[src/rtl/mdu_iter.sv]
// Iterative RV32M multiply/divide unit: 32-cycle shift-add multiply and restoring divide.
// Define MDU_FAST_MUL_EN to compute multiplies combinationally (IDLE -> DONE in one cycle).
module mdu_iter #(
  parameter int XLEN      = 32,
  parameter int ITER_BITS = 6
) (
  input  logic            clk_i,
  input  logic            rst_ni,
  input  logic            start_i,
  input  logic [2:0]      funct3_i,
  input  logic [XLEN-1:0] rs1_data_i,
  input  logic [XLEN-1:0] rs2_data_i,
  input  logic [4:0]      rd_addr_i,
  input  logic            flush_i,
  output logic            busy_o,
  output logic            done_o,
  output logic            rd_wren_o,
  output logic [4:0]      rd_addr_o,
  output logic [XLEN-1:0] rd_data_o
);

  typedef enum logic [1:0] {S_IDLE, S_MUL, S_DIV, S_DONE} state_e;

  localparam logic [XLEN-1:0]      INT_MIN = {1'b1, {(XLEN-1){1'b0}}};
  localparam logic [ITER_BITS-1:0] LAST    = ITER_BITS'(XLEN - 1);

  state_e               state_q, state_d;
  logic [ITER_BITS-1:0] cnt_q, cnt_d;
  logic [2*XLEN-1:0]    acc_q, acc_d;
  logic [XLEN-1:0]      opb_q, opb_d;
  logic [2:0]           f3_q, f3_d;
  logic [4:0]           rd_addr_q, rd_addr_d;
  logic                 neg_q, neg_d;
  logic                 done_q, done_d;
  logic [XLEN-1:0]      rd_data_q, rd_data_d;

  // Operand decode at acceptance
  logic            is_div, a_sgn, b_sgn, a_neg, b_neg, neg_acc;
  logic [XLEN-1:0] a_mag, b_mag, special_res;
  logic            div_zero, div_ovf, special;

  assign is_div   = funct3_i[2];
  assign a_sgn    = is_div ? ~funct3_i[0] : (funct3_i[1:0] != 2'b11);
  assign b_sgn    = is_div ? ~funct3_i[0] : ~funct3_i[1];
  assign a_neg    = a_sgn & rs1_data_i[XLEN-1];
  assign b_neg    = b_sgn & rs2_data_i[XLEN-1];
  assign a_mag    = a_neg ? -rs1_data_i : rs1_data_i;
  assign b_mag    = b_neg ? -rs2_data_i : rs2_data_i;
  // Remainder follows the dividend; quotient and product follow the sign difference.
  assign neg_acc  = (is_div && funct3_i[1]) ? a_neg : (a_neg ^ b_neg);

  assign div_zero = is_div && (rs2_data_i == '0);
  assign div_ovf  = is_div && !funct3_i[0] && (rs1_data_i == INT_MIN) && (rs2_data_i == '1);
  assign special  = div_zero || div_ovf;
  assign special_res = div_zero ? (funct3_i[1] ? rs1_data_i : '1)
                                : (funct3_i[1] ? '0 : INT_MIN);

`ifdef MDU_FAST_MUL_EN
  logic [XLEN:0]     fm_a, fm_b;
  logic [2*XLEN-1:0] fm_p;
  logic [XLEN-1:0]   fast_res;

  assign fm_a     = {a_neg, rs1_data_i};
  assign fm_b     = {b_neg, rs2_data_i};
  assign fm_p     = {{(XLEN-1){fm_a[XLEN]}}, fm_a} * {{(XLEN-1){fm_b[XLEN]}}, fm_b};
  assign fast_res = (funct3_i[1:0] == 2'b00) ? fm_p[XLEN-1:0] : fm_p[2*XLEN-1:XLEN];
`endif

  // One iteration of shift-add multiply: acc = {partial high, remaining multiplier}.
  logic [XLEN:0]     mul_sum;
  logic [2*XLEN-1:0] mul_nxt, mul_prod;
  logic [XLEN-1:0]   mul_res;

  assign mul_sum  = {1'b0, acc_q[2*XLEN-1:XLEN]} + (acc_q[0] ? {1'b0, opb_q} : '0);
  assign mul_nxt  = {mul_sum, acc_q[XLEN-1:1]};
  assign mul_prod = neg_q ? -mul_nxt : mul_nxt;
  assign mul_res  = (f3_q[1:0] == 2'b00) ? mul_prod[XLEN-1:0] : mul_prod[2*XLEN-1:XLEN];

  // One iteration of restoring divide: acc = {remainder, dividend/quotient}.
  logic [XLEN:0]     div_diff;
  logic [2*XLEN-1:0] div_nxt;
  logic [XLEN-1:0]   div_sel, div_res;

  assign div_diff = acc_q[2*XLEN-1:XLEN-1] - {1'b0, opb_q};
  assign div_nxt  = div_diff[XLEN] ? {acc_q[2*XLEN-2:0], 1'b0}
                                   : {div_diff[XLEN-1:0], acc_q[XLEN-2:0], 1'b1};
  assign div_sel  = f3_q[1] ? div_nxt[2*XLEN-1:XLEN] : div_nxt[XLEN-1:0];
  assign div_res  = neg_q ? -div_sel : div_sel;

  always_comb begin
    state_d   = state_q;
    cnt_d     = cnt_q;
    acc_d     = acc_q;
    opb_d     = opb_q;
    f3_d      = f3_q;
    rd_addr_d = rd_addr_q;
    neg_d     = neg_q;
    done_d    = 1'b0;
    rd_data_d = rd_data_q;
    unique case (state_q)
      S_IDLE: begin
        if (start_i && !flush_i) begin
          f3_d      = funct3_i;
          rd_addr_d = rd_addr_i;
          neg_d     = neg_acc;
          cnt_d     = '0;
          if (is_div) begin
            opb_d = b_mag;
            acc_d = {{XLEN{1'b0}}, a_mag};
            if (special) begin
              state_d   = S_DONE;
              done_d    = 1'b1;
              rd_data_d = special_res;
            end else begin
              state_d = S_DIV;
            end
          end else begin
`ifdef MDU_FAST_MUL_EN
            state_d   = S_DONE;
            done_d    = 1'b1;
            rd_data_d = fast_res;
`else
            opb_d   = a_mag;
            acc_d   = {{XLEN{1'b0}}, b_mag};
            state_d = S_MUL;
`endif
          end
        end
      end
      S_MUL, S_DIV: begin
        if (flush_i) begin
          state_d = S_IDLE;
          cnt_d   = '0;
        end else begin
          acc_d = (state_q == S_MUL) ? mul_nxt : div_nxt;
          cnt_d = cnt_q + 1'b1;
          if (cnt_q == LAST) begin
            state_d   = S_DONE;
            done_d    = 1'b1;
            rd_data_d = (state_q == S_MUL) ? mul_res : div_res;
          end
        end
      end
      S_DONE:  state_d = S_IDLE;
      default: state_d = S_IDLE;
    endcase
  end

  always_ff @(posedge clk_i or negedge rst_ni) begin
    if (!rst_ni) begin
      state_q   <= S_IDLE;
      cnt_q     <= '0;
      acc_q     <= '0;
      opb_q     <= '0;
      f3_q      <= '0;
      rd_addr_q <= '0;
      neg_q     <= 1'b0;
      done_q    <= 1'b0;
      rd_data_q <= '0;
    end else begin
      state_q   <= state_d;
      cnt_q     <= cnt_d;
      acc_q     <= acc_d;
      opb_q     <= opb_d;
      f3_q      <= f3_d;
      rd_addr_q <= rd_addr_d;
      neg_q     <= neg_d;
      done_q    <= done_d;
      rd_data_q <= rd_data_d;
    end
  end

  // A flush landing in DONE squashes the write-back pulse.
  assign busy_o    = (state_q == S_MUL) || (state_q == S_DIV);
  assign done_o    = done_q && !flush_i;
  assign rd_wren_o = done_o && (rd_addr_q != 5'd0);
  assign rd_addr_o = rd_addr_q;
  assign rd_data_o = rd_data_q;

endmodule

[config.mk]
export PLATFORM = ihp-sg13g2
export DESIGN_NAME = mdu_iter
export DESIGN_NICKNAME = d
export VERILOG_FILES = /design/src/rtl/mdu_iter.sv
export SDC_FILE = /design/constraint.sdc
export NUM_CORES = 1
export LEC_CHECK = 0
export BUFFER_PORTS_ARGS = -buffer_cell sg13g2_buf_2
export CAP_MARGIN = 20
export CORE_ASPECT_RATIO = 1.5
export CORE_MARGIN = 20
export CORE_UTILIZATION = 58
export DETAILED_ROUTE_END_ITERATION = 12
export PLACE_DENSITY = 0.8
export SKIP_LAST_GASP = 1
export SLEW_MARGIN = 10
export SYNTH_ARGS = -nofsm -noshare
export SYNTH_HDL_FRONTEND = slang
export SYNTH_SLANG_ARGS = --single-unit
[constraint.sdc]
create_clock -name clk_i -period 4.3 [get_ports clk_i]
set_clock_uncertainty 0.15 [all_clocks]
set_input_delay 1.075 -clock clk_i [delete_from_list [all_inputs] [get_ports clk_i]]
set_output_delay 1.075 -clock clk_i [all_outputs]
set_load 0.05 [all_outputs]
[ihp-sg13g2_excerpts/config.mk]
# Excerpt of ihp-sg13g2/config.mk
# A value set with ?= is a default, which the design's own settings replace.
export DONT_USE_CELLS += \
sg13g2_lgcp_1 \
sg13g2_sighold \
sg13g2_slgcp_1 \
sg13g2_dfrbp_2
export CORE_MARGIN ?= 17.5
export PLACE_DENSITY ?= 0.65
export MIN_ROUTING_LAYER    ?= Metal2
export MAX_ROUTING_LAYER    ?= Metal5
[ihp-sg13g2_excerpts/tech.lef]
# Excerpt of ihp-sg13g2/lef/sg13g2_tech.lef
LAYER Metal2
  TYPE ROUTING ;
  DIRECTION VERTICAL ;
  PITCH 0.48 ;
  WIDTH 0.20 ;
END Metal2
LAYER Metal3
  TYPE ROUTING ;
  DIRECTION HORIZONTAL ;
  PITCH 0.42 ;
  WIDTH 0.20 ;
END Metal3
LAYER Metal4
  TYPE ROUTING ;
  DIRECTION VERTICAL ;
  PITCH 0.48 ;
  WIDTH 0.20 ;
END Metal4
LAYER Metal5
  TYPE ROUTING ;
  DIRECTION HORIZONTAL ;
  PITCH 0.42 ;
  WIDTH 0.20 ;
END Metal5
# Excerpt of ihp-sg13g2/lef/sg13g2_stdcell.lef
SITE CoreSite
  CLASS CORE ;
  SIZE 0.48 BY 3.78 ;
END CoreSite
[ihp-sg13g2_excerpts/setRC.tcl]
# Excerpt of ihp-sg13g2/setRC.tcl
# kohm/um and pF/um, for estimates until the routed wires are extracted.
set_layer_rc -layer Metal2 -resistance 2.53519E-03 -capacitance 1.69121E-04
set_layer_rc -layer Metal3 -resistance 1.54329E-03 -capacitance 1.82832E-04
set_layer_rc -layer Metal4 -resistance 6.31424E-04 -capacitance 1.66454E-04
set_layer_rc -layer Metal5 -resistance 6.84051E-04 -capacitance 8.57431E-05
set_wire_rc -signal -resistance 2.07259E-03 -capacitance 1.73072E-04
set_wire_rc -clock -resistance 2.48603E-03 -capacitance 1.44812E-04
[ihp-sg13g2_excerpts/cells.lib]
/* Excerpt of the cell library that the flow read, with its values unchanged. It holds, for a
   selection of cell families, the type with the most instances after synthesis of the first run. It
   also covers part of the worst setup path after synthesis of the first run. Some of that path's
   arcs have their delay table, with only the index points near the path's slews and loads. Other
   cells, attributes and tables are omitted. */
/* ihp-sg13g2/lib/sg13g2_stdcell_typ_1p20V_25C.lib */
library (sg13g2_stdcell_typ_1p20V_25C) {
  delay_model : table_lookup;
  capacitive_load_unit (1,pf);
  leakage_power_unit : "1pW";
  time_unit : "1ns";
  voltage_unit : "1V";
  nom_temperature : 25;
  nom_voltage : 1.2;
  operating_conditions (sg13g2_stdcell_typ_1p20V_25C) {
    process : 1;
    temperature : 25;
    voltage : 1.2;
  }
  lu_table_template (TIMING_DELAY_7x7ds1) {
    variable_1 : input_net_transition;
    variable_2 : total_output_net_capacitance;
  }
  cell (sg13g2_buf_1) {
    area : 7.2576;
    cell_leakage_power : 110.317;
    pin (X) {
      direction : "output";
      function : "A";
    }
    pin (A) {
      direction : "input";
      capacitance : 0.00226339;
      rise_capacitance : 0.00229273;
      fall_capacitance : 0.00223405;
    }
  }
  cell (sg13g2_buf_4) {
    area : 14.5152;
    pin (X) {
      direction : "output";
      function : "A";
      timing () {
        related_pin : "A";
        timing_sense : positive_unate;
        timing_type : combinational;
        cell_fall (TIMING_DELAY_7x7ds1) {
          index_1 ("0.0186, 0.0966");
          index_2 ("0.001, 0.0936, 0.156");
          values ( \
            "0.0624446, 0.126646, 0.162059", \
            "0.0998451, 0.165055, 0.200625" \
          );
        }
      }
    }
    pin (A) {
      direction : "input";
      capacitance : 0.00370215;
      rise_capacitance : 0.0038592;
      fall_capacitance : 0.00354511;
    }
  }
  cell (sg13g2_mux2_1) {
    area : 18.144;
    pin (X) {
      direction : "output";
      function : "(!S*A0)+(S*A1)";
      timing () {
        related_pin : "A1";
        timing_sense : positive_unate;
        timing_type : combinational;
        cell_rise (TIMING_DELAY_7x7ds1) {
          index_1 ("0.0966, 0.174, 0.3294");
          index_2 ("0.001, 0.0234, 0.039");
          values ( \
            "0.10688, 0.181721, 0.225516", \
            "0.128941, 0.206308, 0.25024", \
            "0.160148, 0.242939, 0.28699" \
          );
        }
      }
    }
    pin (A0) {
      direction : "input";
      capacitance : 0.00278055;
      rise_capacitance : 0.00282301;
      fall_capacitance : 0.00273808;
    }
    pin (A1) {
      direction : "input";
      capacitance : 0.00288461;
      rise_capacitance : 0.0029269;
      fall_capacitance : 0.00284232;
    }
    pin (S) {
      direction : "input";
      capacitance : 0.00505031;
      rise_capacitance : 0.00509659;
      fall_capacitance : 0.00500403;
    }
  }
  cell (sg13g2_nand2_1) {
    area : 7.2576;
    cell_leakage_power : 81.2456;
    pin (Y) {
      direction : "output";
      function : "!(A*B)";
    }
    pin (A) {
      direction : "input";
      capacitance : 0.00288593;
      rise_capacitance : 0.00292764;
      fall_capacitance : 0.00284422;
    }
    pin (B) {
      direction : "input";
      capacitance : 0.00297812;
      rise_capacitance : 0.00309603;
      fall_capacitance : 0.0028602;
    }
  }
  cell (sg13g2_nand2b_2) {
    area : 14.5152;
    pin (Y) {
      direction : "output";
      function : "!(!A_N*B)";
      timing () {
        related_pin : "B";
        timing_sense : negative_unate;
        timing_type : combinational;
        cell_fall (TIMING_DELAY_7x7ds1) {
          index_1 ("0.0186, 0.0966");
          index_2 ("0.001, 0.0468, 0.078");
          values ( \
            "0.0274965, 0.129096, 0.195818", \
            "0.0485484, 0.170376, 0.237851" \
          );
        }
      }
    }
    pin (A_N) {
      direction : "input";
      capacitance : 0.00219968;
      rise_capacitance : 0.00223209;
      fall_capacitance : 0.00216728;
    }
    pin (B) {
      direction : "input";
      capacitance : 0.00561566;
      rise_capacitance : 0.00570838;
      fall_capacitance : 0.00552294;
    }
  }
  cell (sg13g2_nor2b_1) {
    area : 9.072;
    pin (Y) {
      direction : "output";
      function : "!(A+!B_N)";
      timing () {
        related_pin : "B_N";
        timing_sense : positive_unate;
        timing_type : combinational;
        cell_rise (TIMING_DELAY_7x7ds1) {
          index_1 ("0.0186, 0.0966, 0.174");
          index_2 ("0.001, 0.0234");
          values ( \
            "0.0718906, 0.203199", \
            "0.105429, 0.236985", \
            "0.126989, 0.258726" \
          );
        }
      }
    }
    pin (A) {
      direction : "input";
      capacitance : 0.00292348;
      rise_capacitance : 0.00299738;
      fall_capacitance : 0.00284958;
    }
    pin (B_N) {
      direction : "input";
      capacitance : 0.00226593;
      rise_capacitance : 0.00229613;
      fall_capacitance : 0.00223574;
    }
  }
  cell (sg13g2_o21ai_1) {
    area : 9.072;
    cell_leakage_power : 126.64;
    pin (Y) {
      direction : "output";
      function : "!((A1+A2)*B1)";
    }
    pin (A1) {
      direction : "input";
      capacitance : 0.00337155;
      rise_capacitance : 0.00346418;
      fall_capacitance : 0.00327892;
    }
    pin (A2) {
      direction : "input";
      capacitance : 0.0033406;
      rise_capacitance : 0.00352754;
      fall_capacitance : 0.00315366;
    }
    pin (B1) {
      direction : "input";
      capacitance : 0.00320963;
      rise_capacitance : 0.00329962;
      fall_capacitance : 0.00311964;
    }
  }
  cell (sg13g2_or4_1) {
    area : 14.5152;
    pin (X) {
      direction : "output";
      function : "(A+B+C+D)";
      timing () {
        related_pin : "B";
        timing_sense : positive_unate;
        timing_type : combinational;
        cell_fall (TIMING_DELAY_7x7ds1) {
          index_1 ("0.0186, 0.0966, 0.174");
          index_2 ("0.001, 0.0234");
          values ( \
            "0.181325, 0.268258", \
            "0.207851, 0.294941", \
            "0.227657, 0.315357" \
          );
        }
      }
    }
    pin (A) {
      direction : "input";
      capacitance : 0.00258785;
      rise_capacitance : 0.00260102;
      fall_capacitance : 0.00257468;
    }
    pin (B) {
      direction : "input";
      capacitance : 0.00249715;
      rise_capacitance : 0.00253225;
      fall_capacitance : 0.00246206;
    }
    pin (C) {
      direction : "input";
      capacitance : 0.00246439;
      rise_capacitance : 0.00251537;
      fall_capacitance : 0.00241342;
    }
    pin (D) {
      direction : "input";
      capacitance : 0.00238229;
      rise_capacitance : 0.00248657;
      fall_capacitance : 0.00227801;
    }
  }
}
# After elaboration in Yosys (flattened, before gate mapping)

Cells that the tools add are included.

Bitwise logic cells: 5
Multiplexer cells: 42
Equal/unequal tests: 13
Add/subtract/negate cells: 7
Reductions and logical operators: 23

Operators with widths:

| kind                                                                   | number |
|---|---|
| 32-bit 2-to-1 mux                                                      | 17 |
| 64-bit 2-to-1 mux                                                      | 5 |
| 64-bit one-hot mux with 2 select lines                                 | 1 |
| 32-bit negator                                                         | 3 |
| 32-bit equality test (second input constant)                           | 2 |
| 64-bit negator                                                         | 1 |
| 32-bit one-hot mux with 2 select lines                                 | 1 |
| 32-bit by 32-bit adder with 33-bit output                              | 1 |
| 33-bit by 32-bit subtractor with 33-bit output                         | 1 |
| 32-bit zero test                                                       | 1 |
| 6-bit 2-to-1 mux                                                       | 2 |
| 2-bit inequality test (second input constant)                          | 6 |
| 6-bit one-hot mux with 2 select lines                                  | 1 |
| 1-bit 2-to-1 mux                                                       | 9 |
| 1-bit logical AND                                                      | 8 |
| 2-bit 2-to-1 mux                                                       | 4 |
| 6-bit by 1-bit adder with 6-bit output (second input constant)         | 1 |
| 6-bit by 5-bit equality test with 1-bit output (second input constant) | 1 |
| 2-bit one-hot mux with 3 select lines                                  | 1 |
| 2-bit AND reduction                                                    | 3 |
| 6-bit AND reduction                                                    | 1 |
| 5-bit nonzero test                                                     | 1 |
| 2-bit equality test (second input constant)                            | 2 |
| 2-bit zero test                                                        | 2 |
| other kinds (11)                                                       | 15 |

Input port bits: 76
Bits in registers: 145
Logic and storage cells: 99
Output and inout bits: 40

# Depth between registers and ports, before layout

Gate-level depths: netlist of the first run.

Depth in word-level cells: 9
Mapped depth: 29
Gate-level depth less buffers: 22

# Worst setup path after synthesis of the first run

No wires, ideal clock.

Path type: input port to flip-flop
Start: input port rs2_data_i[0]
End: register rd_data_q[21] (netlist: rd_data_o[21])
Data required time: 4.027 ns
Stages on the path: 27
Setup slack: -0.048 ns
Data arrival time: 4.074 ns
Buffers on the path: 7
Library setup time: 0.123 ns
Cells stage by stage: buf_4 > or4_1 > buf_1 > nor4_2 > nand4_1 > or3_1 > buf_1 > nor4_2 > nand3b_1 > buf_2 > nor4_1 > nand2b_1 > or2_1 > buf_1 > nor3_1 > nor2b_1 > nand2b_2 > nor4_2 > nand2_1 > o21ai_1 > mux2_1 > nor2_1 > or3_1 > buf_4 > inv_4 > buf_4 > mux2_1

Cells in the longest elaborated chain, start to end: 7
Elaborated cells between the ends (all ways): 12
Classes of those cells: eq/ne: 2; mux: 5; reduce/logical: 5

Ends and longest elaborated chain:

| element                                | RTL line | RTL |
|---|---|---|
| start: declaration                     | 12       | `input logic [XLEN-1:0] rs2_data_i,` |
| 32-bit zero test                       | 52       | `assign div_zero = is_div && (rs2_data_i == '0);` |
| 1-bit logical AND                      | 52       |  |
| 32-bit 2-to-1 mux                      | 55       | `assign special_res = div_zero ? (funct3_i[1] ? rs1_data_i : '1)` |
| 32-bit 2-to-1 mux                      | 110      | `if (special) begin` |
| 32-bit 2-to-1 mux                      | 107      | `if (is_div) begin` |
| 32-bit 2-to-1 mux                      | 102      | `if (start_i && !flush_i) begin` |
| 32-bit one-hot mux with 2 select lines | 100      | `unique case (state_q)` |
| end signal: assignment                 | 169      | `rd_data_q <= rd_data_d;` |
| end: declaration                       | 35       | `logic [XLEN-1:0] rd_data_q, rd_data_d;` |

Parallel ways exist; a longest one is shown, timed or not. The select of a mux whose other input is x is not followed.
A chain may end at the register's enable or synchronous reset.

# Worst setup path in the final report of the first run

Start: register opb_q[0]
End: register rd_data_q[30] (netlist: rd_data_o[30])

Cells in the longest elaborated chain, start to end: 9
Elaborated cells between the ends (all ways): 14
Classes of those cells: add/sub: 4; mux: 10

Ends and longest elaborated chain:

| element                                                                             | RTL line | RTL |
|---|---|---|
| start: declaration                                                                  | 30       | `logic [XLEN-1:0] opb_q, opb_d;` |
| start signal: assignment                                                            | 164      | `opb_q <= opb_d;` |
| 32-bit 2-to-1 mux or 33-bit by 32-bit subtractor with 33-bit output (tied branches) | 74, 84   |  |
| 32-bit by 32-bit adder with 33-bit output or 64-bit 2-to-1 mux (tied branches)      | 74, 85   |  |
| 64-bit negator or 32-bit 2-to-1 mux (tied branches)                                 | 76, 87   |  |
| 64-bit 2-to-1 mux or 32-bit negator (tied branches)                                 | 76, 88   |  |
| 32-bit 2-to-1 mux (on tied branches)                                                | 77, 88   |  |
| 32-bit 2-to-1 mux (*)                                                               | 140      | `rd_data_d = (state_q == S_MUL) ? mul_res : div_res;` |
| 32-bit 2-to-1 mux (*)                                                               | 137      | `if (cnt_q == LAST) begin` |
| 32-bit 2-to-1 mux (*)                                                               | 131      | `if (flush_i) begin` |
| 32-bit one-hot mux with 2 select lines (*)                                          | 100      |  |

Mark *: on every way between the ends. The rest lies on a longest branch, timed or not. The select of a mux whose other input is x is not followed.

# Use of the excerpt's cells after synthesis of the first run

Cells by type:

| cell             | number | area of all instances (µm²) |
|---|---|---|
| nand2_1          | 427    | 3099.0 |
| o21ai_1          | 329    | 2984.7 |
| buf_1            | 264    | 1916.0 |
| mux2_1           | 81     | 1469.7 |
| nor2b_1          | 48     | 435.5 |
| buf_4            | 20     | 290.3 |
| or4_1            | 14     | 203.2 |
| nand2b_2         | 3      | 43.5 |
| other types (31) | 1510   | 21587.7 |
| total            | 2696   | 32029.6 |

# Cell delays on the worst setup path before layout of the first run

No wires, ideal clock.

Path type: input port to flip-flop
Arrival at the input port: 1.0750 ns

Arcs:

| cell          | timing arc | transitions  | input slew (ns) | fanout | load (pF) | arc delay (ns) | output arrival (ns) |
|---|---|---|---|---|---|---|---|
| buf_4         | A to X     | fall to fall | 0.0000          | 6      | 0.0162    | 0.0640         | 1.1390 |
| or4_1         | B to X     | fall to fall | 0.0268          | 1      | 0.0022    | 0.1889         | 1.3279 |
| buf_1         | A to X     | fall to fall | 0.0396          | 3      | 0.0110    | 0.0864         | 1.4144 |
| nor4_2        | C to Y     | fall to rise | 0.0441          | 4      | 0.0121    | 0.1660         | 1.5803 |
| nand4_1       | D to Y     | rise to fall | 0.1635          | 3      | 0.0083    | 0.1848         | 1.7651 |
| or3_1         | C to X     | fall to fall | 0.1333          | 1      | 0.0022    | 0.1564         | 1.9216 |
| buf_1         | A to X     | fall to fall | 0.0337          | 3      | 0.0104    | 0.0824         | 2.0040 |
| nor4_2        | D to Y     | fall to rise | 0.0422          | 4      | 0.0122    | 0.1374         | 2.1414 |
| nand3b_1      | B to Y     | rise to fall | 0.1639          | 1      | 0.0026    | 0.1068         | 2.2483 |
| buf_2         | A to X     | fall to fall | 0.0660          | 4      | 0.0116    | 0.0974         | 2.3457 |
| nor4_1        | D to Y     | fall to rise | 0.0324          | 2      | 0.0062    | 0.1377         | 2.4834 |
| nand2b_1      | B to Y     | rise to fall | 0.1653          | 2      | 0.0051    | 0.0960         | 2.5794 |
| (+3 left out) | --         | --           | --              | --     | --        | --             | -- |
| nor2b_1       | B_N to Y   | rise to rise | 0.1076          | 2      | 0.0087    | 0.1539         | 3.0149 |
| nand2b_2      | B to Y     | rise to fall | 0.0905          | 4      | 0.0142    | 0.0815         | 3.0964 |
| nor4_2        | D to Y     | fall to rise | 0.0655          | 3      | 0.0092    | 0.1264         | 3.2228 |
| nand2_1       | B to Y     | rise to fall | 0.1414          | 3      | 0.0088    | 0.1079         | 3.3307 |
| o21ai_1       | B1 to Y    | fall to rise | 0.0742          | 2      | 0.0058    | 0.0630         | 3.3937 |
| mux2_1        | A1 to X    | rise to rise | 0.0977          | 1      | 0.0030    | 0.1138         | 3.5076 |
| nor2_1        | B to Y     | rise to fall | 0.0350          | 1      | 0.0025    | 0.0302         | 3.5378 |
| or3_1         | B to X     | fall to fall | 0.0307          | 1      | 0.0036    | 0.1410         | 3.6788 |
| buf_4         | A to X     | fall to fall | 0.0360          | 4      | 0.0197    | 0.0838         | 3.7626 |
| inv_4         | A to Y     | fall to rise | 0.0306          | 6      | 0.0251    | 0.0376         | 3.8002 |
| buf_4         | A to X     | rise to rise | 0.0349          | 10     | 0.0452    | 0.1158         | 3.9160 |
| mux2_1        | S to X     | rise to fall | 0.0615          | 1      | 0.0014    | 0.1582         | 4.0742 |

Data arrival time: 4.0742 ns
Data required time: 4.0266 ns
Setup slack: -0.0476 ns

==> results list, run 1 <==
- In this run the tool buffered the top-level ports with between 100 and 150 buffer cells.
- Min Tclk post-route: between 4000 and 5000 ps
- Clock latency on the worst-skew pair, taken at its later pin, is about 300 ps.
* Overall die height: between 300 and 400 um
- The initial antenna violation count is 0.
* Comb power frac: between 50% and 60%
- The number of antenna diodes in the final layout is 0.
- Entering global routing, the biggest net connects 17 pins.
- Cells fill around two thirds of the core in the end.
- After detailed placement, the total cell area comes to about 33000 sq um.
- In this run the core area contains 75 standard-cell rows.
- Hold repair after CTS inserted 0 buffers.
- Summed instance area of the synthesized netlist: between 30000 and 40000 sq um
- Data arrives at the worst endpoint at between 4000 and 5000 ps.
- Biggest fanout along the worst timing path: 8
- The post-route netlist has 8.663% of its cells at a drive strength greater than 1.
- Upper clock frequency limit: roughly 230 MHz
- The flow ran to the end, but the final reports show violations.
- In the post-synthesis netlist, the cell with the most instances is nand2_1.
- The synthesized netlist devotes 20.91% of its cell area to compound gates.
- Element type at the critical path start: flop
- Xor and xnor area share after synthesis: ~12%
- The synthesized design devotes to its leading area cell type 22.18% of total area.
- In this run the remaining antenna-violating nets after routing total 0.
- Metal3 routed WL: ~34000 um
* Class of the most critical hold timing path: flop to flop
* Routed length on Metal4: roughly 15000 um
* CTS root buffer: buf_16
- The first global-routing pass estimated about 130000 um of wire.
* Crit share post-route: 101.1%
* Starting DRC count in detailed routing: approximately 2k
* Cell Pwr Density: roughly 270 nW/um^2
* Number of maximum-capacitance constraint violations: 0
- Global-route congestion overflow total: 0
- Setup violations remaining at the end of the flow were counted as 3.
- The die covers 76010 sq um.
- Critical-path cell with the highest stage delay: nand3b_1
- Wire length on Metal2: approximately 41000 um
- Total clock sinks: approximately 150
- Clock tree synthesis inserted a total of 49 buffers.
* Tightest Pin Transition: ~440 ps
- Psw: 0.003997 W
- Synthesized-area fraction occupied by and/or/nand/nor cells: between 20% and 30%
- For this run, the slowest stage of the critical path takes roughly 280 ps.
* Count of pins over their slew limit: 0
* Leakage dissipation: around 1400 nW
- The clock network is responsible for 23.2% of the overall power.
* Area inside the core boundary: about 54000 sq um
- Clock-pin slew was measured on the worst setup and hold paths at about 20 ps.
- Flop pwr share: between 20% and 30%
- Setup ws final: -49.18 ps
* Power after layout: between 0.009 and 0.01 W
* Count of cell types in the netlist: 39
* Area contributors post-synth: dfrbpq_1, nand2_1, xnor2_1
* Mean cell area of the mapped netlist: about 12 sq um
* Critical path class: flop to flop
* Largest family of logic cells by synthesized area: simple AND/OR/NAND/NOR gates
- Post-synthesis register bit count: around 150
- The finished cells cover approximately 36000 sq um.
- Routability congestion estimate from global placement: approximately 0.56
- Post-synth net total: ~2.8k
- The checks that failed: max-fanout violations, negative setup slack.
* Clock Path Buffers: 3
- Ratio of routed vias to standard cells: 7.169
- Hold Fails Final Rpt: 0
- Final-layout fill cell count: approximately 2.7k
- The HPWL after detailed placement is about 73000 um.
* Fraction of synthesized area in multiplexers: about 4.6%
- CP endpoint kind: flop
* Most used DFF post-synth: dfrbpq_1
- Leading post-synthesis cells by instance count: nand2_1, o21ai_1, buf_1
- For this block, the routed nets add up to roughly 90000 um of wire.
- Highest ir drop seen on vdd: between 6 and 7 mV
- Initial core utilization: about three fifths
- Measured along the x axis, the die boundary spans 231.9 um.
- The number of global-route vias before repair is ~19k.
- CTS H-tree depth: 5
* Unrepaired setup endpoints after global routing: yes
- Pins over their fanout limit: 1
* Total I/O pin count: around 120
- The area growth from synthesis to layout is 11.94%.
- The final route contains 21.18k vias.
- Final net count: a little over 3k
* Total Routing Usage GR: 15.13%
- Routed wire per std cell: a little over 30 um
* Proportion of synthesized chip area in sequential cells: 22.18%
- Max_slew headroom: between 80% and 90%
* Switching share of total power: about two fifths
- The internal power of the cells totals slightly below 0.006 W.
- N_taps: 0
- For this run, the number of Yosys warnings is 1.
- TritonCTS clock tree: built
- Of all cell types, the one taking the most synthesized area is dfrbpq_1.
- After detailed routing, the number of remaining DRC violations is 0.
- The pre-antenna-repair detailed-routing pass consisted of 5 iterations.
* Worst endpoint required time: between 4000 and 5000 ps
- Synthesis produced a netlist whose cell count is roughly 2.7k.
==> layer usage <==
| metal | share of wire [%] | vias up | GRT usage, % |
|---|---|---|---|
| Metal1 | - | 9730 | - |
| Metal2 | 46 | 9669 | 39.57 |
| Metal3 | 38 | 1756 | 20.12 |
| Metal4 | 16 | 28 | 3.468 |
| Metal5 | 0.23 | - | 0 |
==> placed cells by master, fill, tap and decap left out, types with 39 or more instances in the layout <==
cell,Yosys,routed
o21ai_1,329,329
xor2_1,68,68
nand2b_1,51,50
nor2b_1,48,47
a22oi_1,49,49
xnor2_1,206,206
nand3_1,58,58
nand2_1,427,424
a21oi_1,191,190
buf_1,264,382
buf_2,44,142
buf_16,2,49
dfrbpq_1,145,143
and2_1,41,39
nor2_1,206,202
nand4_1,58,58
a221oi_1,66,66
mux2_1,81,81
nor3_1,47,44
inv_1,90,105
==> state kept, by name, indices dropped and copies added, names as in the netlist <==
name,cells
rd_data_o,32
neg_q,1
acc_q,64
f3_q,2
done_q,1
state_q,2
opb_q,32
rd_addr_o,5
cnt_q,6
==> kinds of logic after synthesis <==
group,Yosys count
AND/OR/NAND/NOR,1088
AO/OA/AOI/OAI,673
buffers and inverters,435
XOR/XNOR,274
flip-flops,145
multiplexers,81
==> final timing paths <==
kind                       startpoint            end  slack, ps  depth (start not counted)
max in group asynchronous      rst_ni      acc_q[46]       2110                          5
min reg2reg                 opb_q[13]      opb_q[13]        130                          2
max                          opb_q[0]  rd_data_o[30]        -50                         28
max reg2reg                  opb_q[0]  rd_data_o[30]        -50                         28
min                         opb_q[13]      opb_q[13]        130                          2
min in group asynchronous      rst_ni      acc_q[11]       1040                          2
==> critical path: cells and delay by family, from the launching register on <==
kind / cells / cell delay [ps]
compound gates: 7 / 1120
xor+xnor: 2 / 200
buf+inv: 7 / 720
flops: 1 / 200
mux: 1 / 120
simple gates: 11 / 1710
==> power by group through the flow <==
stage | Clock [W] | Combinational [W] | Sequential (W)
finish | 0.00227 | 0.00492 | 0.00261
global route | 0.00234 | 0.00528 | 0.00264
CTS | 0.00226 | 0.00465 | 0.00260
detailed placement | 0 | 0.00457 | 0.00260
global placement | 0 | 0.00447 | 0.00259
floorplan | 0 | 0.00345 | 0.00253
==> cell type report <==
| type | count | area [sq um] | area share (%) |
|---|---|---|---|
| sequential | 145 | 7107 | 19.82 |
| multi-input combinational | 2116 | 21650 | 60.40 |
| clock buffer | 49 | 2223 | 6.199 |
| clock inverter | 15 | 81.65 | 0.2277 |
| timing repair buffer | 533 | 4237 | 11.82 |
| inverter | 97 | 551.6 | 1.538 |
==> through the flow <==
| stage | hold slack, ps | std cells | setup TNS (ps) | setup slack [ps] |
|---|---|---|---|---|
| 4_1_cts | 136.9 | 2915 | 0 | 0.3255 |
| 5_1_grt | 154.8 | 2955 | -1115 | -229.9 |
| 3_5_place_dp | 125.2 | 2847 | -535.3 | -58.99 |
| 3_3_place_gp | 123.7 | 2847 | 0 | 21.80 |
| 2_1_floorplan | 112.6 | 2696 | 0 | 4.768 |
| 6_report | 133.3 | 2955 | -55.12 | -49.18 |
==> timing repair <==
| action | CTS | global route |
|---|---|---|
| pin swaps | 5 | 49 |
| setup buffers | 4 | 42 |
| resized for setup | 1 | 36 |
| endpoints found under the setup margin | 3 | 25 |
Power figures use the tool's default switching activity.
==> run 2, diff against run 1 <==
--- a/config.mk
+++ b/config.mk
@@ -7,11 +7,13 @@
 export LEC_CHECK = 0
 export BUFFER_PORTS_ARGS = -buffer_cell sg13g2_buf_2
 export CAP_MARGIN = 20
+export CELL_PAD_IN_SITES_DETAIL_PLACEMENT = 1
+export CELL_PAD_IN_SITES_GLOBAL_PLACEMENT = 1
 export CORE_ASPECT_RATIO = 1.5
 export CORE_MARGIN = 20
-export CORE_UTILIZATION = 58
+export CORE_UTILIZATION = 44
 export DETAILED_ROUTE_END_ITERATION = 12
-export PLACE_DENSITY = 0.8
+export PLACE_DENSITY_LB_ADDON = 0.1
 export SKIP_LAST_GASP = 1
 export SLEW_MARGIN = 10
 export SYNTH_ARGS = -nofsm -noshare
==> constraint.sdc (replaced) <==
create_clock -name clk_i -period 3.7 [get_ports clk_i]
set_clock_uncertainty 0.15 [all_clocks]
set_input_delay 0.925 -clock clk_i [delete_from_list [all_inputs] [get_ports clk_i]]
set_output_delay 0.925 -clock clk_i [all_outputs]
set_load 0.05 [all_outputs]
==> results list, run 2 (synthesis results as in run 1) <==
- The detailed router finished its first iteration with approximately 1.5k violations.
- Relative to the synthesized area, the layout overhead comes to 25.14%.
- The library cell used most frequently in the layout, excluding fill and tap cells, is buf_1.
* Maximum number of pins on one net before global-route repair: 17
- Post-cts hold buffer count: 0
- Number of CTS-inserted buffers: between 40 and 50
* Routed wire per std cell: between 30 and 40 um
* Crit share post-route: 118.2%
- Using the TritonRoute via totals, the vias-per-cell ratio works out to approximately 6.4.
- Estimated wirelength of the detail-placed design: a little under 90000 um
* Global-route congestion overflow total: 0
- Overall die width: ~260 um
* Number of port buffers: about 120
- The register with the most flip-flops in the layout has between 60 and 70 of them.
- Counting flops per register, the top entry is acc_q.
* CTS root buffer: buf_16
- Most frequent cells in the layout: buf_1, nand2_1, o21ai_1
- Setup repair after global routing could not meet its margin everywhere.
* Violated checks: max-fanout violations, negative setup slack
- Number of maximum-capacitance constraint violations: 0
- Share of layout cells above drive strength 1: between 10% and 20%
* Clock Path Buffers: 3
- The first global-routing pass estimated 159600 um of wire.
* Final wirelength: ~110000 um
- The count of final hold-check violations came to 0.
* Number of endpoints failing setup at the final stage: 41
* Biggest fanout along the worst timing path: 8
* Clock latency of the later-clocked register in the worst-skew pair: 300 ps
* Cell Pwr Density: between 300 and 400 nW/um^2
- Worst endpoint required time: around 3700 ps
- Setup ws final: -674.1 ps
* Leakage dissipation: around 1800 nW
- The max-fanout violation count is 1.
* Upper clock frequency limit: ~230 MHz
* Detailed-route via count: about 22k
* Critical path class: flop to flop
- The count of final max-slew check failures is 0.
- Standard-cell row count: 86
* Antenna violations before repair: 0
* Kind of cell with the highest combined delay on the critical path: compound AO/OA/AOI/OAI gates
- Highest ir drop seen on vdd: a little over 10 mV
* Clock transition time at the flip-flop clock pins of the worst setup and hold paths: approximately 20 ps
* Post-Layout Inst Area: roughly 40000 sq um
- Critical-path cell with the highest stage delay: a221oi_1
* DP Area: between 30000 and 40000 sq um
- N_taps: 0
- The number of global-route vias before repair came to around 22k.
* Initial core utilization: around 45%
- Drt drc: 0
- The repair_antennas step left the layout with diodes totalling 0.
- Once detail routing completed, the nets flagged for antenna violations numbered 0.
- TritonRoute pass-1 iters: 5
* Max_slew headroom: between 60% and 70%
- The die covers a little under 100000 sq um.
- The tree built by TritonCTS fans out to around 150 sinks.
* Area inside the core boundary: 71470 sq um
* Stage delay of the slowest cell on the critical path: roughly 240 ps
- STA classifies the critical path endpoint as a flop.
* Total I/O pin count: 116
- Element type at the critical path start: flop
- Routability-driven placement finished with a final weighted congestion of ~0.54.
- In this run the vertical extent of the chip is about 370 um.
- Min Tclk post-route: ~4400 ps
- Share of the core filled with cells in the final layout: 56.09%
* CTS H-tree depth: 5
- Class of the most critical hold timing path: flop to flop
- At the end of the flow, the number of nets in the layout was roughly 3.5k.
- For this run, the total global-route usage over all layers was measured as 14.31%.
- TritonCTS built the clock tree.
- The flow ran to the end, but the final reports show violations.
- For the pin with the worst max-slew slack, the measured transition is approximately 950 ps.
* Arrival time at the worst endpoint: between 4000 and 5000 ps
- The number of buffers and inverters on the critical path is 9.
==> run 2: changes by cell type in the layout (fill, tap and decap cells not counted), moves of 5 or more <==
cell	change
nor2_2	+7
dfrbpq_2	+8
nor2_1	-7
buf_4	+12
a21oi_2	+15
buf_1	+402
buf_16	+5
a21oi_1	-15
buf_8	+16
dfrbpq_1	-8
nand2_2	+12
buf_2	+35
nand2_1	-12
==> run 2: layer usage <==
metal   up-vias  GRT usage [%]  routed length, um
Metal1    10677              -                  -
Metal5        -              0                 52
Metal4        9          1.611               8300
Metal3      902          20.34              43280
Metal2    10429          37.29              56040
==> run 2: what timing repair did <==
item / 4_1_cts / 5_1_grt
endpoints found under the setup margin: 37 / 50
setup buffers: 69 / 67
pin swaps: 83 / 109
gates resized for setup: 71 / 53
==> run 2: through the flow <==
| stage | total power (W) | TNS (ps) | cells | hold slack, ps | setup slack (ps) |
|---|---|---|---|---|---|
| floorplan | 0.006950 | -12030 | 2696 | 112.6 | -391.6 |
| global placement | 0.008971 | -15540 | 3249 | 124.9 | -733.9 |
| detailed placement | 0.009174 | -19860 | 3249 | 131.9 | -842.4 |
| CTS | 0.01210 | -5164 | 3380 | 137.7 | -567.8 |
| global route | 0.01312 | -20350 | 3425 | 159.8 | -952.2 |
| finish | 0.01241 | -11640 | 3425 | 135.7 | -674.1 |
==> run 2: area by class of cell <==
| type | count | area (sq um) |
|---|---|---|
| Fill cell | 5479 | 31380 |
| Clock inverter | 15 | 81.65 |
| Sequential cell | 145 | 7122 |
| Clock buffer | 49 | 2223 |
| Timing Repair Buffer | 1003 | 8250 |
| Multi-Input combinational cell | 2116 | 21840 |
| Inverter | 97 | 564.3 |
==> run 2: final timing paths <==
kind	from	end	slack, ps	cells past startpoint
max	acc_q[34]	rd_data_o[30]	-670	29
min	rd_data_o[27]	rd_data_o[27]	140	2
max reg2reg	acc_q[34]	rd_data_o[30]	-670	29
min reg2reg	rd_data_o[27]	rd_data_o[27]	140	2
max in group asynchronous	rst_ni	acc_q[27]	1800	4
min in group asynchronous	rst_ni	rd_data_o[1]	900	2
==> run 2: worst register-to-register path: cells and delay by family (launching register included) <==
family / cells / stage delay (ps)
AOI/OAI and AO/OA: 8 / 1240
xor gates and xnor gates: 3 / 430
buffers and inverters: 9 / 970
DFF: 1 / 190
muxes: 1 / 120
and+or+nand+nor: 8 / 1170
==> run 2: report_power, final <==
group | internal, W | switching (W)
clock network | 0.00193 | 0.000739
registers | 0.00267 | 0.000232
logic | 0.00276 | 0.00409
==> run 3, diff against run 2 <==
--- a/config.mk
+++ b/config.mk
@@ -13,6 +13,7 @@
 export CORE_MARGIN = 20
 export CORE_UTILIZATION = 44
 export DETAILED_ROUTE_END_ITERATION = 12
+export MAX_ROUTING_LAYER = Metal4
 export PLACE_DENSITY_LB_ADDON = 0.1
 export SKIP_LAST_GASP = 1
 export SLEW_MARGIN = 10
==> results list, run 3 (synthesis results as in run 1) <==
* Number of CTS-inserted buffers: 49
- The count of final hold-check violations is 0.
* Most frequent standard cell in the layout excluding fill and tap cells: buf_1
- The first global-routing pass estimated roughly 160000 um of wire.
- The critical path in this run is classified as flop to flop.
* Ratio of routed vias to standard cells: around 6.4
- The max-fanout violation count is 1.
- IR analysis of the VDD net gives a maximum drop of around 7.3 mV.
- Most flops, register: acc_q
- Number of endpoints failing setup at the final stage: 40
- Violated checks: max-fanout violations, negative setup slack
* Synthesis-to-layout area growth: 24.91%
- Clock transition time at the flip-flop clock pins of the worst setup and hold paths: 20 ps
* Number of maximum-capacitance constraint violations: 0
- The register with the most flip-flops in the layout has 64 of them.
* Leakage dissipation: roughly 1800 nW
- Final net count: roughly 3.5k
* Post-cts hold buffer count: 0
* Final antenna-violating net count: 0
- Biggest fanout along the worst timing path: 6
- Metal3 global-route usage: 20.30%
- The total overflow left after global routing is 0.
- Across every metal layer, demand over resource in global routing totals 19.81%.
- DP Area: roughly 36000 sq um
* Upper clock frequency limit: around 230 MHz
- The routed design could run at a clock period as short as around 4300 ps.
- Stage delay of the slowest cell on the critical path: approximately 250 ps
- After detailed routing, the average wire length per cell comes to around 31 um.
- Final wirelength: 107700 um
- In the layout the commonest cells are buf_1, nand2_1, o21ai_1.
- After floorplanning, the core was divided into 86 placement rows.
* Via count of the first global-routing pass: about 22k
- After layout, the worst setup slack is -577.7 ps.
* Overall die width: around 260 um
- TritonRoute pass-1 iters: 5
- Across the placement rows, the number of tap cells is 0.
- The initial utilization of the core area, before any placement, comes to 44.82%.
- The detailed router placed around 22k vias in this run.
- At the placement stage, the worst setup path has a slack of -842.4 ps.
- Share of the core filled with cells in the final layout: between 50% and 60%
- Overall die height: about 370 um
* Number of antenna diodes: 0
- Worst endpoint required time: roughly 3700 ps
- Unrepaired setup endpoints after global routing: yes
* Antenna violations before repair: 0
- CP endpoint kind: flop
- Total I/O pin count: approximately 120
- Routability congestion estimate from global placement: 0.6680
- The floorplan step defined a die boundary enclosing 96430 sq um.
- The longest clock path from root to sink contains 3 buffers.
* Clock latency of the later-clocked register in the worst-skew pair: ~300 ps
- The global routing stage identified its most utilized layer as Metal2.
- Area inside the core boundary: 71470 sq um
- Crit share post-route: 115.6%
- The count of final max-slew check failures was 0.
- GR Layer Usage Metal4: 1.678%
* Status: finished, violations left
- For this design, the sink count on the clock tree is ~150.
* Number of port buffers: 115
* Cell Pwr Density: 309.3 nW/um^2
- In this run the worst hold path is classified as flop to flop.
- Measured against its own limit, the worst slew margin works out to between 60% and 70%.
- Metal2 Usage GRT: 37.32%
- Arrival time at the worst endpoint: 4300 ps
- Maximum number of pins on one net before global-route repair: 17
* Post-Layout Inst Area: between 40000 and 50000 sq um
* Tightest Pin Transition: between 800 and 900 ps
- The HPWL after detailed placement is around 87000 um.
- For this design, the slowest cell found on the critical path is a221oi_1.
* CTS H-tree depth: 5
* Starting DRC count in detailed routing: approximately 1.5k
- Hold is met by 136.7 ps.
* Share of layout cells above drive strength 1: about a tenth
- Element type at the critical path start: flop
* CTS root buffer: buf_16
- Drt drc: 0
- TritonCTS built the clock tree.
-- run 3: cell count changes in the layout (fill, tap and decap cells not counted) --
cell	change
buf_2	-5
nor2_2	-1
nand2_1	+2
nand2b_1	-1
a21oi_2	-2
nor2_1	+1
buf_1	+5
nand2_2	-2
a21oi_1	+2
nand2b_2	+1
buf_8	-2
-- run 3: critical path, delay by kind of cell, from the launching register on --
| kind | cells | cell delay (ps) |
|---|---|---|
| and+or+nand+nor | 8 | 1060 |
| muxes | 1 | 120 |
| buffers and inverters | 9 | 940 |
| xor gates and xnor gates | 3 | 400 |
| DFF | 1 | 200 |
| AOI/OAI and AO/OA | 8 | 1290 |
-- run 3: power breakdown --
group,internal [W],switching (W)
clock,0.00193,0.000736
sequential,0.00267,0.000232
combinational,0.00273,0.00408
-- run 3: path summary, 6_finish.rpt --
kind | end | depth (start not counted) | slack [ps] | from
min in group asynchronous | rd_data_o[1] | 2 | 890 | rst_ni
hold / removal | rd_data_o[27] | 2 | 140 | rd_data_o[27]
max in group asynchronous | acc_q[27] | 4 | 1830 | rst_ni
hold reg to reg | rd_data_o[27] | 2 | 140 | rd_data_o[27]
setup / recovery | rd_data_o[30] | 29 | -580 | acc_q[34]
setup reg to reg | rd_data_o[30] | 29 | -580 | acc_q[34]
-- run 3: metrics by stage --
step                      total power (W)  cells  TNS [ps]
after floorplan                  0.006950   2696    -12030
after global placement           0.008971   3249    -15540
after detailed placement         0.009174   3249    -19860
after CTS                         0.01210   3380     -5164
after global routing              0.01308   3423    -18290
final                             0.01238   3423    -10240
-- run 3: layout make-up --
type | count | area, sq um
sequential | 145 | 7122
clock buffer | 49 | 2223
fill | 5491 | 31450
clock inverter | 15 | 81.65
timing repair buffer | 1001 | 8194
multi-input combinational | 2116 | 21830
inverter | 97 | 564.3
-- run 3: per-layer routing --
layer	vias up	wire length (um)
Metal5	-	0
Metal4	0	8289
Metal3	970	43120
Metal2	10431	56290
Metal1	10655	-
-- run 3: timing repair --
item / in CTS / in global routing
pin swaps: 83 / 98
setup buffers: 69 / 65
hold endpoints to repair: 0 / 0
endpoints found under the setup margin: 37 / 50
gates resized for setup: 71 / 40
